[src/rtl/wb_stage_if.sv]
// wb_stage_if: bundles the MEM->WB instruction fields, the data-memory
// response and the writeback/hazard outputs of the writeback stage.
//   master : the surrounding pipeline (drives m_*, flush_w, dmem_*)
//   slave  : wb_stage (drives writeback_*, rd, wb_stall, load_fault, instret)
interface wb_stage_if #(
  parameter int INSTRET_WIDTH = 64
);
  logic                     m_valid;
  logic                     m_regwrite;
  logic [1:0]               m_result_src;
  logic                     m_is_load;
  logic [2:0]               m_funct3;
  logic [4:0]               m_rd;
  logic [31:0]              m_alu_result;
  logic [31:0]              m_pc_plus_4;
  logic                     flush_w;
  logic                     dmem_rvalid;
  logic [31:0]              dmem_rdata;
  logic                     writeback_control;
  logic [4:0]               rd;
  logic [31:0]              writeback_data;
  logic                     wb_stall;
  logic                     load_fault;
  logic [INSTRET_WIDTH-1:0] instret;

  modport master (
    output m_valid, m_regwrite, m_result_src, m_is_load, m_funct3, m_rd,
           m_alu_result, m_pc_plus_4, flush_w, dmem_rvalid, dmem_rdata,
    input  writeback_control, rd, writeback_data, wb_stall, load_fault, instret
  );

  modport slave (
    input  m_valid, m_regwrite, m_result_src, m_is_load, m_funct3, m_rd,
           m_alu_result, m_pc_plus_4, flush_w, dmem_rvalid, dmem_rdata,
    output writeback_control, rd, writeback_data, wb_stall, load_fault, instret
  );
endinterface

[src/rtl/wb_stage.sv]
// wb_stage: writeback stage of the RV32I pipeline.
// Holds the MEM/WB register, waits (bounded) for load data, aligns and
// extends it, selects the result and drives the register-file write port.
// Ports:
//   clk   : clock
//   reset : asynchronous, active-high
//   bus   : wb_stage_if.slave -- m_* capture fields, flush_w, dmem_rvalid/
//           dmem_rdata in; writeback_control, rd, writeback_data, wb_stall,
//           load_fault, instret out
// Writeback outputs are combinational from the W register and dmem_*, because
// the decode stage commits the write on the negedge of the same cycle.
module wb_stage #(
  parameter int LOAD_TIMEOUT  = 16,
  parameter int INSTRET_WIDTH = 64
) (
  input  logic     clk,
  input  logic     reset,
  wb_stage_if.slave bus
);

  localparam int CNT_W = $clog2(LOAD_TIMEOUT + 1);
  localparam logic [CNT_W-1:0] TIMEOUT_C = CNT_W'(LOAD_TIMEOUT);
  localparam logic [CNT_W-1:0] CNT_ZERO  = {CNT_W{1'b0}};
  localparam logic [CNT_W-1:0] CNT_ONE   = CNT_W'(1);

  typedef enum logic [0:0] {
    RUN  = 1'b0,
    WAIT = 1'b1
  } state_e;

  // Byte/halfword alignment and extension of a raw load word.
  function automatic logic [31:0] load_ext(input logic [2:0]  f3,
                                           input logic [1:0]  off,
                                           input logic [31:0] word);
    logic [7:0]  b;
    logic [15:0] h;
    logic [31:0] r;
    case (off)
      2'b00:   b = word[7:0];
      2'b01:   b = word[15:8];
      2'b10:   b = word[23:16];
      2'b11:   b = word[31:24];
      default: b = word[7:0];
    endcase
    h = off[1] ? word[31:16] : word[15:0];
    case (f3)
      3'b000:  r = {{24{b[7]}}, b};
      3'b100:  r = {24'h000000, b};
      3'b001:  r = {{16{h[15]}}, h};
      3'b101:  r = {16'h0000, h};
      default: r = word;
    endcase
    return r;
  endfunction

  // W register and FSM state
  logic                     valid_q, valid_d;
  logic                     regwrite_q, regwrite_d;
  logic [1:0]               result_src_q, result_src_d;
  logic                     is_load_q, is_load_d;
  logic [2:0]               funct3_q, funct3_d;
  logic [4:0]               rd_q, rd_d;
  logic [31:0]              alu_q, alu_d;
  logic [31:0]              pcp4_q, pcp4_d;
  state_e                   state_q, state_d;
  logic [CNT_W-1:0]         cnt_q, cnt_d;
  logic [INSTRET_WIDTH-1:0] instret_q, instret_d;

  logic        need_data_s;
  logic        wb_stall_s;
  logic        load_fault_s;
  logic        retire_s;
  logic [31:0] load_word_s;
  logic [31:0] result_s;

  assign need_data_s = valid_q & is_load_q & (state_q == RUN);

  // Load-wait FSM: stall decision, timeout counting and fault pulse.
  always_comb begin
    state_d      = state_q;
    cnt_d        = cnt_q;
    wb_stall_s   = 1'b0;
    load_fault_s = 1'b0;
    case (state_q)
      RUN: begin
        if (need_data_s && !bus.dmem_rvalid) begin
          wb_stall_s = 1'b1;
          state_d    = WAIT;
          cnt_d      = CNT_ONE;
        end else begin
          state_d = RUN;
          cnt_d   = CNT_ZERO;
        end
      end
      WAIT: begin
        if (bus.dmem_rvalid) begin
          state_d = RUN;
          cnt_d   = CNT_ZERO;
        end else if (cnt_q == TIMEOUT_C) begin
          // Give up on the load: retire it with a zero result.
          load_fault_s = 1'b1;
          state_d      = RUN;
          cnt_d        = CNT_ZERO;
        end else begin
          wb_stall_s = 1'b1;
          cnt_d      = cnt_q + CNT_ONE;
        end
      end
      default: begin
        state_d = RUN;
        cnt_d   = CNT_ZERO;
      end
    endcase
  end

  assign retire_s = valid_q & ~wb_stall_s;

  // Result selection and writeback port drive.
  always_comb begin
    load_word_s = load_ext(funct3_q, alu_q[1:0], bus.dmem_rdata);
    case (result_src_q)
      2'b01:   result_s = load_word_s;
      2'b10:   result_s = pcp4_q;
      default: result_s = alu_q;
    endcase
    if (!valid_q || load_fault_s) begin
      bus.writeback_data = 32'h0000_0000;
    end else begin
      bus.writeback_data = result_s;
    end
    bus.writeback_control = retire_s & regwrite_q & (rd_q != 5'd0);
    bus.rd                = rd_q;
    bus.wb_stall          = wb_stall_s;
    bus.load_fault        = load_fault_s;
    bus.instret           = instret_q;
  end

  // W register capture (held while stalled, so flush_w is ignored then).
  always_comb begin
    if (wb_stall_s) begin
      valid_d      = valid_q;
      regwrite_d   = regwrite_q;
      result_src_d = result_src_q;
      is_load_d    = is_load_q;
      funct3_d     = funct3_q;
      rd_d         = rd_q;
      alu_d        = alu_q;
      pcp4_d       = pcp4_q;
    end else begin
      valid_d      = bus.m_valid & ~bus.flush_w;
      regwrite_d   = bus.m_regwrite;
      result_src_d = bus.m_result_src;
      is_load_d    = bus.m_is_load;
      funct3_d     = bus.m_funct3;
      rd_d         = bus.m_rd;
      alu_d        = bus.m_alu_result;
      pcp4_d       = bus.m_pc_plus_4;
    end
    instret_d = instret_q + INSTRET_WIDTH'(retire_s);
  end

  // State registers with asynchronous reset.
  always_ff @(posedge clk or posedge reset) begin
    if (reset) begin
      valid_q      <= 1'b0;
      regwrite_q   <= 1'b0;
      result_src_q <= 2'b00;
      is_load_q    <= 1'b0;
      funct3_q     <= 3'b000;
      rd_q         <= 5'd0;
      alu_q        <= 32'h0000_0000;
      pcp4_q       <= 32'h0000_0000;
      state_q      <= RUN;
      cnt_q        <= CNT_ZERO;
      instret_q    <= {INSTRET_WIDTH{1'b0}};
    end else begin
      valid_q      <= valid_d;
      regwrite_q   <= regwrite_d;
      result_src_q <= result_src_d;
      is_load_q    <= is_load_d;
      funct3_q     <= funct3_d;
      rd_q         <= rd_d;
      alu_q        <= alu_d;
      pcp4_q       <= pcp4_d;
      state_q      <= state_d;
      cnt_q        <= cnt_d;
      instret_q    <= instret_d;
    end
  end

endmodule

[src/flat_wrapper.sv]
// flat-port wrapper written by rule: the top's interface ports become plain ports
module wb_stage_flat 
#(
  parameter int LOAD_TIMEOUT  = 16,
  parameter int INSTRET_WIDTH = 64
)
  (clk, reset, bus_m_valid, bus_m_regwrite, bus_m_result_src, bus_m_is_load, bus_m_funct3, bus_m_rd, bus_m_alu_result, bus_m_pc_plus_4, bus_flush_w, bus_dmem_rvalid, bus_dmem_rdata, bus_writeback_control, bus_rd, bus_writeback_data, bus_wb_stall, bus_load_fault, bus_instret);
  wb_stage_if #(.INSTRET_WIDTH(INSTRET_WIDTH)) bus_i ();
  input  logic clk;
  input  logic reset;
  input wire logic [$bits(bus_i.m_valid)-1:0] bus_m_valid;
  input wire logic [$bits(bus_i.m_regwrite)-1:0] bus_m_regwrite;
  input wire logic [$bits(bus_i.m_result_src)-1:0] bus_m_result_src;
  input wire logic [$bits(bus_i.m_is_load)-1:0] bus_m_is_load;
  input wire logic [$bits(bus_i.m_funct3)-1:0] bus_m_funct3;
  input wire logic [$bits(bus_i.m_rd)-1:0] bus_m_rd;
  input wire logic [$bits(bus_i.m_alu_result)-1:0] bus_m_alu_result;
  input wire logic [$bits(bus_i.m_pc_plus_4)-1:0] bus_m_pc_plus_4;
  input wire logic [$bits(bus_i.flush_w)-1:0] bus_flush_w;
  input wire logic [$bits(bus_i.dmem_rvalid)-1:0] bus_dmem_rvalid;
  input wire logic [$bits(bus_i.dmem_rdata)-1:0] bus_dmem_rdata;
  output wire logic [$bits(bus_i.writeback_control)-1:0] bus_writeback_control;
  output wire logic [$bits(bus_i.rd)-1:0] bus_rd;
  output wire logic [$bits(bus_i.writeback_data)-1:0] bus_writeback_data;
  output wire logic [$bits(bus_i.wb_stall)-1:0] bus_wb_stall;
  output wire logic [$bits(bus_i.load_fault)-1:0] bus_load_fault;
  output wire logic [$bits(bus_i.instret)-1:0] bus_instret;
  assign bus_i.m_valid = bus_m_valid;
  assign bus_i.m_regwrite = bus_m_regwrite;
  assign bus_i.m_result_src = bus_m_result_src;
  assign bus_i.m_is_load = bus_m_is_load;
  assign bus_i.m_funct3 = bus_m_funct3;
  assign bus_i.m_rd = bus_m_rd;
  assign bus_i.m_alu_result = bus_m_alu_result;
  assign bus_i.m_pc_plus_4 = bus_m_pc_plus_4;
  assign bus_i.flush_w = bus_flush_w;
  assign bus_i.dmem_rvalid = bus_dmem_rvalid;
  assign bus_i.dmem_rdata = bus_dmem_rdata;
  assign bus_writeback_control = bus_i.writeback_control;
  assign bus_rd = bus_i.rd;
  assign bus_writeback_data = bus_i.writeback_data;
  assign bus_wb_stall = bus_i.wb_stall;
  assign bus_load_fault = bus_i.load_fault;
  assign bus_instret = bus_i.instret;
  wb_stage #(.LOAD_TIMEOUT(LOAD_TIMEOUT), .INSTRET_WIDTH(INSTRET_WIDTH)) u_core (.clk(clk), .reset(reset), .bus(bus_i));
endmodule
[config.mk]
export PLATFORM = asap7
export DESIGN_NAME = wb_stage_flat
export DESIGN_NICKNAME = d
export VERILOG_FILES = /design/src/rtl/wb_stage_if.sv /design/src/rtl/wb_stage.sv /design/src/flat_wrapper.sv
export SDC_FILE = /design/constraint.sdc
export NUM_CORES = 1
export LEC_CHECK = 0
export BUFFER_PORTS_ARGS = -buffer_cell BUFx2_ASAP7_75t_R
export CAP_MARGIN = 20
export CORE_ASPECT_RATIO = 1.4
export CORE_MARGIN = 1
export CORE_UTILIZATION = 56
export CORNER = BC
export DETAILED_ROUTE_END_ITERATION = 16
export PLACE_DENSITY = 0.83
export SETUP_SLACK_MARGIN = 20.0
export SYNTH_ARGS = -nofsm -noshare
export SYNTH_HDL_FRONTEND = slang
export SYNTH_SLANG_ARGS = --single-unit
[constraint.sdc]
# times in ps, capacitances in fF
create_clock -name clk -period 415 [get_ports clk]
set_clock_uncertainty 15 [all_clocks]
set_input_delay 103.75 -clock clk [delete_from_list [all_inputs] [get_ports clk]]
set_output_delay 103.75 -clock clk [all_outputs]
set_load 0.5 [all_outputs]
==> key figures, run 1 <==
STA
  – Final slew viol count: 0
  – Hold slack: 28.0 ps
  – Min Tclk post-route: between 300 and 400 ps
  – # setup viols final: 0
  – Fin crit share: 93.2%
  – Final Hold Viols: 0
  – Unrepaired setup endpoints after global routing: no
  – Crit path setup slack, layout: 28.0 ps
  – Slew headroom: a little under half
  – Setup TNS Final: 0 ps
  – Achievable Freq: 2580 MHz
  – Slew @ Worst Pin: 167 ps

Critical path
  – CP endpoint kind: output port
  – Setup slack, reg-to-reg: 104 ps
  – Critical Path Source Type: register
  – Worst-path maximum fanout: 24
  – Worst Reg-to-Reg Cells: 7
  – Critical path arrival: ~270 ps
  – Crit Path Class: register to output port
  – RR Startpoint: u_core.cnt_q[1]$_DFF_PP0_
  – Data required time of the worst path: slightly below 300 ps
  – R2R Path End: u_core.bus.instret[63]$_DFF_PP0_

Synthesis
  – YS warnings: 1
  – Syn Area/Cell: 0.143 µm²
  – Top_reg_cell synth: DFFASRHQNx1
  – Number of distinct library cells after synthesis: 29
  – Synth Cell Area: 127 µm²
  – Sequential-to-total area share from yosys stat: a little over two fifths
  – Mapped Cells: 888
  – Post-synthesis sequential element count: approximately 150
  – Fraction of registers with async set/reset: 100%

Power and ir drop
  – Pwr Total: between 1.5 and 2 mW
  – Clock Power Share: 27.3%
  – Static Leak: 82.8 nW
  – Switching part of the total: 34.5%
  – Peak VDD IR: 4.07 mV
  – Flop pwr share: 35.9%
  – Power per cell area: approximately 12000 nW/µm²
  – NetSw: 644 µW
  – Logic gate share of total power: 36.9%
  – Internal Power: between 1 and 1.5 mW

Global routing
  – GRT Util Overall: 12.2%
  – Vias in the first global route: 9061
  – Global-route wire length before repair: 4540 µm
  – Pin count of the biggest net entering global routing: 90
  – GRT overflow: 0

CTS
  – Clk Latency, worst-skew pair: 62 ps
  – CTS Root Cell: BUFx4
  – Max Root-Sink Buffers: 2
  – Post-CTS Hold Buffers: 0
  – CTS sink count: 147
  – CTS tree: done
  – H-Tree Depth: 4
  – Num CTS Buffers: 17
  – Clk slew on worst S/H paths: 12 ps

Die
  – Core area: approximately 220 µm²
  – Die Footprint: 292 µm²
  – Rows: 65
  – Die X: 14.7 µm
  – Chip height: 19.8 µm
  – Io pins: around 220
  – Initial Utilization: 57.2%

Placement
  – Routability cong.: slightly below 0.7
  – Placed inst area: 151 µm²
  – DP Wirelength: roughly 2300 µm
  – Number of placed instances, taps included: around 1300
  – Port Buffers: 216
  – Dpl ws: 40.4 ps

Finish
  – Fillcell total: 1182
  – Share of layout cells above drive strength 1: 44.5%
  – Diodes inserted: 0
  – Post-route design area: around 160 µm²
  – Most frequent cells in the layout: BUFx2, DFFASRHQNx1, TIEHIx1
  – Post-layout util: 70.5%
  – Most common cell after layout, fill and taps aside: BUFx2
  – Storage cell area: 55.7 µm²
  – Nets: 1357
  – Multi-input gate area: 64.4 µm²
  – Area grow syn2layout: 23.4%
  – Final Non-Filler Cells: roughly 1400

Routing
  – Via count: 9856
  – Routed WL: 2980 µm
  – Routed len/inst: about 2.2 µm
  – ANT nets after route: 0
  – 1st-iter DRT viols: 337
  – M3 WL: 1480 µm
  – Top Metal Used: M7
  – DRT Pass-1 Iters: 4
  – WL M2: 932 µm
  – Vias per cell: 7.11
  – Routed wl M4: roughly 350 µm
  – DRC: 0

Worst hold path
  – Hold EP: u_core.bus.instret[50]$_DFF_PP0_
  – WHS Path Cells: 1
  – Min-delay src: u_core.bus.instret[50]$_DFF_PP0_
  – Hold Path Class: register to register

Run status
  – Status: finished clean

Job
  – Max-cap viol count: 0
[worst max-delay path by stage]
stage / from / end / slack [ps] / cells after the start
3_5_place_dp: bus_dmem_rdata[15] / bus_writeback_data[27] / 40 / 8
4_1_cts: u_core.alu_q[1]$_DFFE_PP0N_ / bus_writeback_data[27] / 21 / 8
2_1_floorplan: reset / u_core.alu_q[0]$_DFFE_PP0N_ / 21 / 1
5_1_grt: u_core.alu_q[1]$_DFFE_PP0N_ / bus_writeback_data[23] / 24 / 8
3_3_place_gp: bus_dmem_rdata[15] / bus_writeback_data[23] / 43 / 8
6_report: u_core.cnt_q[1]$_DFF_PP0_ / bus_writeback_data[27] / 28 / 6
[registers in the layout (all words and copies together) (netlist names)]
register / count
u_core.bus.instret: 64
u_core.alu_q: 32
u_core.pcp4_q: 32
u_core.bus.rd: 5
u_core.cnt_q: 5
u_core.funct3_q: 3
u_core.result_src_q: 2
u_core.is_load_q: 1
u_core.regwrite_q: 1
u_core.state_q: 1
u_core.valid_q: 1
[critical path, cell delays in order, from the launching register on]
cell and delay, ps:
DFFASRHQNx1 55, AND3x1 32, AND4x1 28, NOR2x1 14, BUFx3 29, OA21x2 23, BUFx2 13
[timing repair]
| action | in CTS | in global routing |
|---|---|---|
| pin swaps | 1 | 1 |
| resized for setup | 3 | 4 |
| cloned | 1 | 0 |
| endpoints found under the setup margin | 29 | 18 |
| setup buffers | 1 | 4 |
[metal layers]
metal  GRT usage, %  up-vias
M1                -     3605
M2             25.0     5326
M3             24.8      749
M4             4.70      170
M5             5.72        4
M6                0        2
M7            0.253        -
[synthesized netlist by cell type, types with 2 or more instances]
| cell | number | share of area [%] |
|---|---|---|
| NOR2x1 | 16 | 1.1 |
| DFFASRHQNx1 | 147 | 44 |
| XNOR2x1 | 3 | 0.41 |
| NAND2x1 | 96 | 6.6 |
| OR4x1 | 35 | 2.8 |
| XOR2x2 | 2 | 0.25 |
| AO21x1 | 33 | 2.3 |
| OA211x2 | 10 | 0.92 |
| OR5x1 | 19 | 1.7 |
| XNOR2x2 | 57 | 7.2 |
| OAI22x1 | 28 | 3.2 |
| AND2x2 | 59 | 4.1 |
| OA21x2 | 126 | 10 |
| AO221x1 | 9 | 1.0 |
| INVx1 | 83 | 2.9 |
| AO211x2 | 2 | 0.37 |
| AO32x1 | 8 | 0.73 |
| OR2x2 | 28 | 1.9 |
| OR3x1 | 45 | 3.1 |
| AOI21x1 | 3 | 0.27 |
| BUFx2 | 46 | 2.6 |
| OAI21x1 | 12 | 1.1 |
| AND4x1 | 3 | 0.24 |
| AND3x1 | 13 | 0.89 |
[area by class of cell]
type,instances,share of cell area [%]
clock buffers,20,2.59
clock inverters,12,0.594
inverters,83,2.36
multi-input cells,610,41.0
flip-flops and latches,147,35.5
well taps,130,2.41
tie cells,147,4.09
repair buffers,238,11.4
[logic make-up after synthesis]
family	count (synthesis)	synth area share (%)
xor gates and xnor gates	62	7.85
buffers and inverters	131	5.67
AOI/OAI and AO/OA	231	20.0
and+or+nand+nor	316	22.7
other	1	0.0344
DFF	147	43.8
[power groups by stage]
stage / registers (mW) / clock network, mW / logic (mW)
floorplan: 0.663 / 0 / 0.545
finish: 0.670 / 0.509 / 0.688
global placement: 0.676 / 0 / 0.667
global route: 0.675 / 0.526 / 0.714
detailed placement: 0.677 / 0 / 0.672
CTS: 0.668 / 0.511 / 0.678
(Power assumes the default switching activity.)
==> inputs of run 2 (changes only) <==
--- a/constraint.sdc
+++ b/constraint.sdc
@@ -5,2 +5,2 @@
 set_output_delay 103.75 -clock clk [all_outputs]
-set_load 0.5 [all_outputs]
+set_load 2 [all_outputs]
==> run 2 against run 1 <==
  * Final area increased by 0.67%
  * Routed wire length is 1.0% higher
  * Critical endpoint is now bus_writeback_data[23]
  * Critical path type unchanged
  * Register-to-register slack lost 15 ps
  * Non-clock buffer count rose by 5
  * Largest power group unchanged
  * Utilization up 0.47 points
  * Via count about the same
  * Flip-flop and latch count is the same
  * Count of clock-buffer cells in the layout grew 7
  * Sequential share of layout area fell by 0.24 points
==> key figures, run 2 (synthesis results as in run 1) <==
Die
  – Chip height: 19.8 µm (unchanged)
  – Core area: 223 µm² (unchanged)
  – Die Footprint: 292 µm² (unchanged)
  – Initial Utilization: 57.2% (unchanged)
  – Io pins: 217 (unchanged)
  – Rows: 65 (unchanged)
  – Die X: 14.7 µm (unchanged)

CTS
  – CTS tree: done
  – CTS Root Cell: BUFx4
  – H-Tree Depth: 4 (unchanged)
  – Max Root-Sink Buffers: 2 (unchanged)
  – Clk Latency, worst-skew pair: 63 ps (about the same)
  – Num CTS Buffers: 17 (unchanged)
  – Clk slew on worst S/H paths: 12 ps (about the same)
  – CTS sink count: 147 (unchanged)
  – Post-CTS Hold Buffers: 0 (unchanged)

STA
  – Fin crit share: 92.6% (-0.61 points)
  – Final slew viol count: 0 (unchanged)
  – Crit path setup slack, layout: 30.6 ps (+2.52 ps)
  – Min Tclk post-route: 384 ps (-2.52 ps)
  – Achievable Freq: 2600 MHz (+0.66%)
  – Hold slack: 28.5 ps (+0.514 ps)
  – Setup TNS Final: 0 ps (unchanged)
  – # setup viols final: 0 (unchanged)
  – Final Hold Viols: 0 (unchanged)
  – Slew headroom: 44.3% (-3.5 points)
  – Unrepaired setup endpoints after global routing: no
  – Slew @ Worst Pin: 178 ps (+11.3 ps)

Finish
  – Most frequent cells in the layout: BUFx2, DFFASRHQNx1, TIEHIx1
  – Share of layout cells above drive strength 1: 44.7% (+0.22 points)
  – Post-layout util: 71.0% (+0.47 points)
  – Final Non-Filler Cells: 1392 (+0.36%)
  – Diodes inserted: 0 (unchanged)
  – Post-route design area: 158 µm² (+0.67%)
  – Area grow syn2layout: 24.2%
  – Fillcell total: 1131 (-4.3%)
  – Largest register FFs: 64 (unchanged)
  – Nets: 1362 (+0.37%)
  – Most common cell after layout, fill and taps aside: BUFx2

Placement
  – DP Wirelength: 2300 µm (+1.1%)
  – Dpl ws: 38.2 ps (-2.20 ps)
  – Placed inst area: 151 µm² (about the same)
  – Number of placed instances, taps included: 1348 (-0.074%)
  – Port Buffers: 216 (unchanged)
  – Routability cong.: 0.666 (-2.4%)

Routing
  – Via count: 9854 (-0.020%)
  – M3 WL: 1510 µm (+2.4%)
  – ANT nets after route: 0 (unchanged)
  – Top Metal Used: M5
  – Vias per cell: 7.08 (-0.38%)
  – Routed wl M4: 362 µm (+2.5%)
  – WL M2: 930 µm (-0.21%)
  – Routed WL: 3010 µm (+1.0%)
  – DRT Pass-1 Iters: 4 (unchanged)
  – 1st-iter DRT viols: 292 (-13%)
  – DRC: 0 (unchanged)
  – Routed len/inst: 2.17 µm (+0.68%)

Power and ir drop
  – Peak VDD IR: 5.06 mV (+24%)
  – Pwr Total: 1.96 mW (+4.9%)
  – Power per cell area: 12400 nW/µm² (+4.2%)
  – Static Leak: 84.0 nW (+1.5%)

Global routing
  – Global-route wire length before repair: 4620 µm (+1.8%)
  – Pin count of the biggest net entering global routing: 85 (-5.6%)
  – GRT overflow: 0 (unchanged)
  – Vias in the first global route: 9063 (+0.022%)
  – GRT Util Overall: 12.6% (+0.31 points)

Critical path
  – Worst setup startpoint: u_core.alu_q[1]$_DFFE_PP0N_
  – Worst-path maximum fanout: 8 (-67%)
  – Critical path arrival: 266 ps (-3 ps)
  – RR Startpoint: u_core.cnt_q[2]$_DFF_PP0_
  – CP endpoint kind: output port
  – Critical Path Source Type: register
  – Crit Path Class: register to output port
  – Data required time of the worst path: 296 ps (about the same)

Run status
  – Status: finished clean

Worst hold path
  – Hold Path Class: register to register
  – Min-delay src: u_core.bus.instret[50]$_DFF_PP0_

Job
  – Max-cap viol count: 0 (unchanged)
## run 2: timing repair
item                       4_1_cts  5_1_grt
pin swaps                        1        0
cloned                           1        0
gates resized for setup          5        0
setup endpoints to repair       31       23
setup buffers                    3        8
## run 2: report_power, final
group	internal [mW]	total, mW	switching [mW]
combinational	0.367	0.726	0.359
clock	0.355	0.562	0.207
sequential	0.567	0.669	0.102
## run 2: layer usage
layer	track usage, %	up-vias
M1	-	3615
M7	0	-
M2	25.4	5339
M4	4.66	159
M5	5.66	0
M6	0	0
M3	26.0	741
## run 2: critical path, cell delays in order (launching register included)
cell,delay (ps)
DFFASRHQNx1,45
BUFx3,18
INVx3,9
AO211x2,24
AND3x1,25
OA21x2,28
OA21x2,21
OA21x2,15
BUFx2,15
## run 2: cell type report
| cell class | instances | area [µm²] | share of cell area (%) |
|---|---|---|---|
| tap | 130 | 3.79 | 2.40 |
| clock buffer | 27 | 5.25 | 3.32 |
| sequential | 147 | 55.7 | 35.3 |
| tie | 147 | 6.43 | 4.07 |
| clock inverter | 5 | 0.394 | 0.249 |
| timing repair buffer | 243 | 18.3 | 11.6 |
| inverter | 83 | 3.70 | 2.34 |
| multi-input combinational | 610 | 64.4 | 40.8 |
## run 2: path summary, 6_finish.rpt
check	slack (ps)	to	cells past startpoint
worst min-delay path	28	u_core.bus.instret[50]$_DFF_PP0_	1
worst max register to register	89	u_core.alu_q[6]$_DFFE_PP0N_	7
worst min register to register	28	u_core.bus.instret[50]$_DFF_PP0_	1
worst max-delay path	31	bus_writeback_data[23]	8
min in group asynchronous	54	u_core.pcp4_q[19]$_DFFE_PP0N_	2
max in group asynchronous	239	u_core.alu_q[14]$_DFFE_PP0N_	3
==> inputs of run 3 (changes only) <==
PLACE_DENSITY = 0.86   (was 0.83)
RECOVER_POWER = 100   (was unset)
==> run 3 against run 2 <==
  * The flow now finishes with violations (capacitance limit, slew limit)
  * Largest cell class unchanged
  * Fmax is 2.1% lower
  * Combinational power is 1% higher
  * Count of clock-buffer cells in the layout is 2 higher
  * First-iteration DRC count is 20% lower
  * Utilization is 0.072 points higher
  * Sequential share of layout area hardly changed
  * Critical path depth stayed put
  * Sequential power hardly changed
  * Global-route usage is 0.33 points lower
  * Register-to-register slack worse by 51 ps
  * Critical path type unchanged
  * Clock power is 6.8% higher
  * Routed wire length is 2.2% lower
  * Highest routed layer is now M7
==> key figures, run 3 (synthesis results as in run 1) <==
Die
  – Die Footprint: 292 µm² (unchanged)
  – Die X: 14.7 µm (unchanged)
  – Chip height: 19.8 µm (unchanged)
  – Initial Utilization: 57.2% (unchanged)
  – Rows: 65 (unchanged)
  – Core area: 223 µm² (unchanged)
  – Io pins: 217 (unchanged)

Routing
  – DRT Pass-1 Iters: 4 (unchanged)
  – DRC: 0 (unchanged)
  – 1st-iter DRT viols: 234 (-20%)
  – Routed wl M4: 366 µm (+1.1%)
  – ANT nets after route: 0 (unchanged)
  – M3 WL: 1500 µm (-0.79%)
  – Routed WL: 2950 µm (-2.2%)
  – Via count: 9705 (-1.5%)
  – Vias per cell: 6.97 (-1.5%)
  – Routed len/inst: 2.12 µm (-2.2%)
  – WL M2: 889 µm (-4.4%)

CTS
  – Num CTS Buffers: 17 (unchanged)
  – Clk Latency, worst-skew pair: 64 ps (about the same)
  – H-Tree Depth: 4 (unchanged)
  – CTS sink count: 147 (unchanged)
  – Max Root-Sink Buffers: 2 (unchanged)
  – CTS tree: done
  – CTS Root Cell: BUFx4
  – Clk slew on worst S/H paths: 12 ps (about the same)

Run status
  – Failing checks: capacitance limit, slew limit
  – Status: finished with violations

Finish
  – Share of layout cells above drive strength 1: 44.7% (unchanged)
  – Final Non-Filler Cells: 1392 (unchanged)
  – Most frequent cells in the layout: BUFx2, DFFASRHQNx1, TIEHIx1
  – Post-layout util: 71.1% (+0.072 points)
  – Diodes inserted: 0 (unchanged)
  – Largest register FFs: 64 (unchanged)
  – Area grow syn2layout: 24.3%
  – Fillcell total: 1117 (-1.2%)
  – Most common cell after layout, fill and taps aside: BUFx2
  – Nets: 1362 (unchanged)

Placement
  – Port Buffers: 216 (unchanged)
  – DP Wirelength: 2270 µm (-1.0%)
  – Number of placed instances, taps included: 1349 (+0.074%)
  – Routability cong.: 0.684 (+2.6%)

Global routing
  – GRT Util Overall: 12.2% (-0.33 points)
  – Vias in the first global route: 8979 (-0.93%)
  – GRT overflow: 0 (unchanged)
  – Pin count of the biggest net entering global routing: 92 (+8.2%)
  – Global-route wire length before repair: 4510 µm (-2.5%)

Power and ir drop
  – Static Leak: 84.0 nW (about the same)
  – Power per cell area: 12700 nW/µm² (+2.3%)
  – Peak VDD IR: 4.31 mV (-15%)

Critical path
  – Worst setup startpoint: u_core.alu_q[1]$_DFFE_PP0N_
  – Data required time of the worst path: 296 ps (about the same)
  – Crit Path Class: register to output port
  – CP endpoint kind: output port
  – RR Startpoint: u_core.valid_q$_DFFE_PP0N_
  – Critical path arrival: 274 ps (+8 ps)
  – Critical Path Source Type: register
  – Worst-path maximum fanout: 7 (-1)

STA
  – Min Tclk post-route: 393 ps (+8.08 ps)
  – Setup TNS Final: 0 ps (unchanged)
  – Achievable Freq: 2550 MHz (-2.1%)
  – Fin crit share: 94.6% (+1.9 points)
  – # setup viols final: 0 (unchanged)
  – Final Hold Viols: 0 (unchanged)
  – Slew @ Worst Pin: 399 ps (+221 ps)
  – Unrepaired setup endpoints after global routing: no
  – Final slew viol count: 127 (+127)
  – Slew headroom: -24.7% (-69 points)

Job
  – Max-cap viol count: 1 (+1)

Worst hold path
  – Hold Path Class: register to register
  – Min-delay src: u_core.bus.instret[50]$_DFF_PP0_
-- run 3: path summary, 6_finish.rpt --
kind	end	slack, ps	cells after the start
min	u_core.bus.instret[50]$_DFF_PP0_	28	1
max reg2reg	u_core.pcp4_q[23]$_DFFE_PP0N_	38	6
min in group asynchronous	u_core.bus.instret[49]$_DFF_PP0_	127	2
max in group asynchronous	u_core.alu_q[14]$_DFFE_PP0N_	98	3
max	bus_writeback_data[14]	22	8
min reg2reg	u_core.bus.instret[50]$_DFF_PP0_	28	1
-- run 3: per-layer routing --
| layer | track usage [%] | up-vias | part of all wire (%) |
|---|---|---|---|
| M5 | 5.09 | 7 | 5.8 |
| M7 | 0.272 | - | 0.44 |
| M6 | 0 | 5 | 0.10 |
| M4 | 4.08 | 164 | 12 |
| M2 | 24.9 | 5151 | 30 |
| M3 | 25.7 | 763 | 51 |
| M1 | - | 3615 | - |
-- run 3: area by class of cell --
| cell class | instances | area (µm²) | area share [%] |
|---|---|---|---|
| multi-input cells | 610 | 64.4 | 40.7 |
| inverters | 83 | 3.69 | 2.33 |
| repair buffers | 243 | 18.1 | 11.4 |
| clock buffers | 29 | 5.83 | 3.69 |
| well taps | 130 | 3.79 | 2.40 |
| clock inverters | 3 | 0.248 | 0.157 |
| tie cells | 147 | 6.43 | 4.06 |
| flip-flops and latches | 147 | 55.7 | 35.2 |
-- run 3: report_power, final --
part	leakage, nW	internal, mW	switching [mW]	total (mW)
registers	17.5	0.568	0.102	0.670
logic	60.8	0.377	0.357	0.734
clock network	5.71	0.396	0.205	0.600
total	84.0	1.34	0.663	2.00
-- run 3: worst max-delay path, stage by stage (launching register included) --
cell and delay, ps:
DFFASRHQNx1 48, BUFx2 24, AND2x2 19, AO211x2 18, AND4x1 22, OR2x2 22, AO221x1 22, AO32x1 21
BUFx2 16
-- run 3: metrics by stage --
step | total power, mW | setup slack (ps) | area [µm²] | hold WS [ps]
after CTS | 1.99 | 19.6 | 158 | 28.1
after floorplan | 1.24 | 21.2 | 134 | 25.7
final | 2.00 | 22.5 | 158 | 27.7
after global placement | 1.38 | 41.3 | 151 | 28.0
after detailed placement | 1.38 | 39.0 | 151 | 27.9
after global routing | 2.06 | 12.9 | 158 | 30.1
-- run 3: repair_timing --
action / CTS / global route
gates resized for setup: 3 / 5
setup endpoints to repair: 29 / 26
gates cloned: 1 / 0
pin swaps: 1 / 1
setup buffers: 1 / 9
hold buffers: 0 / 0
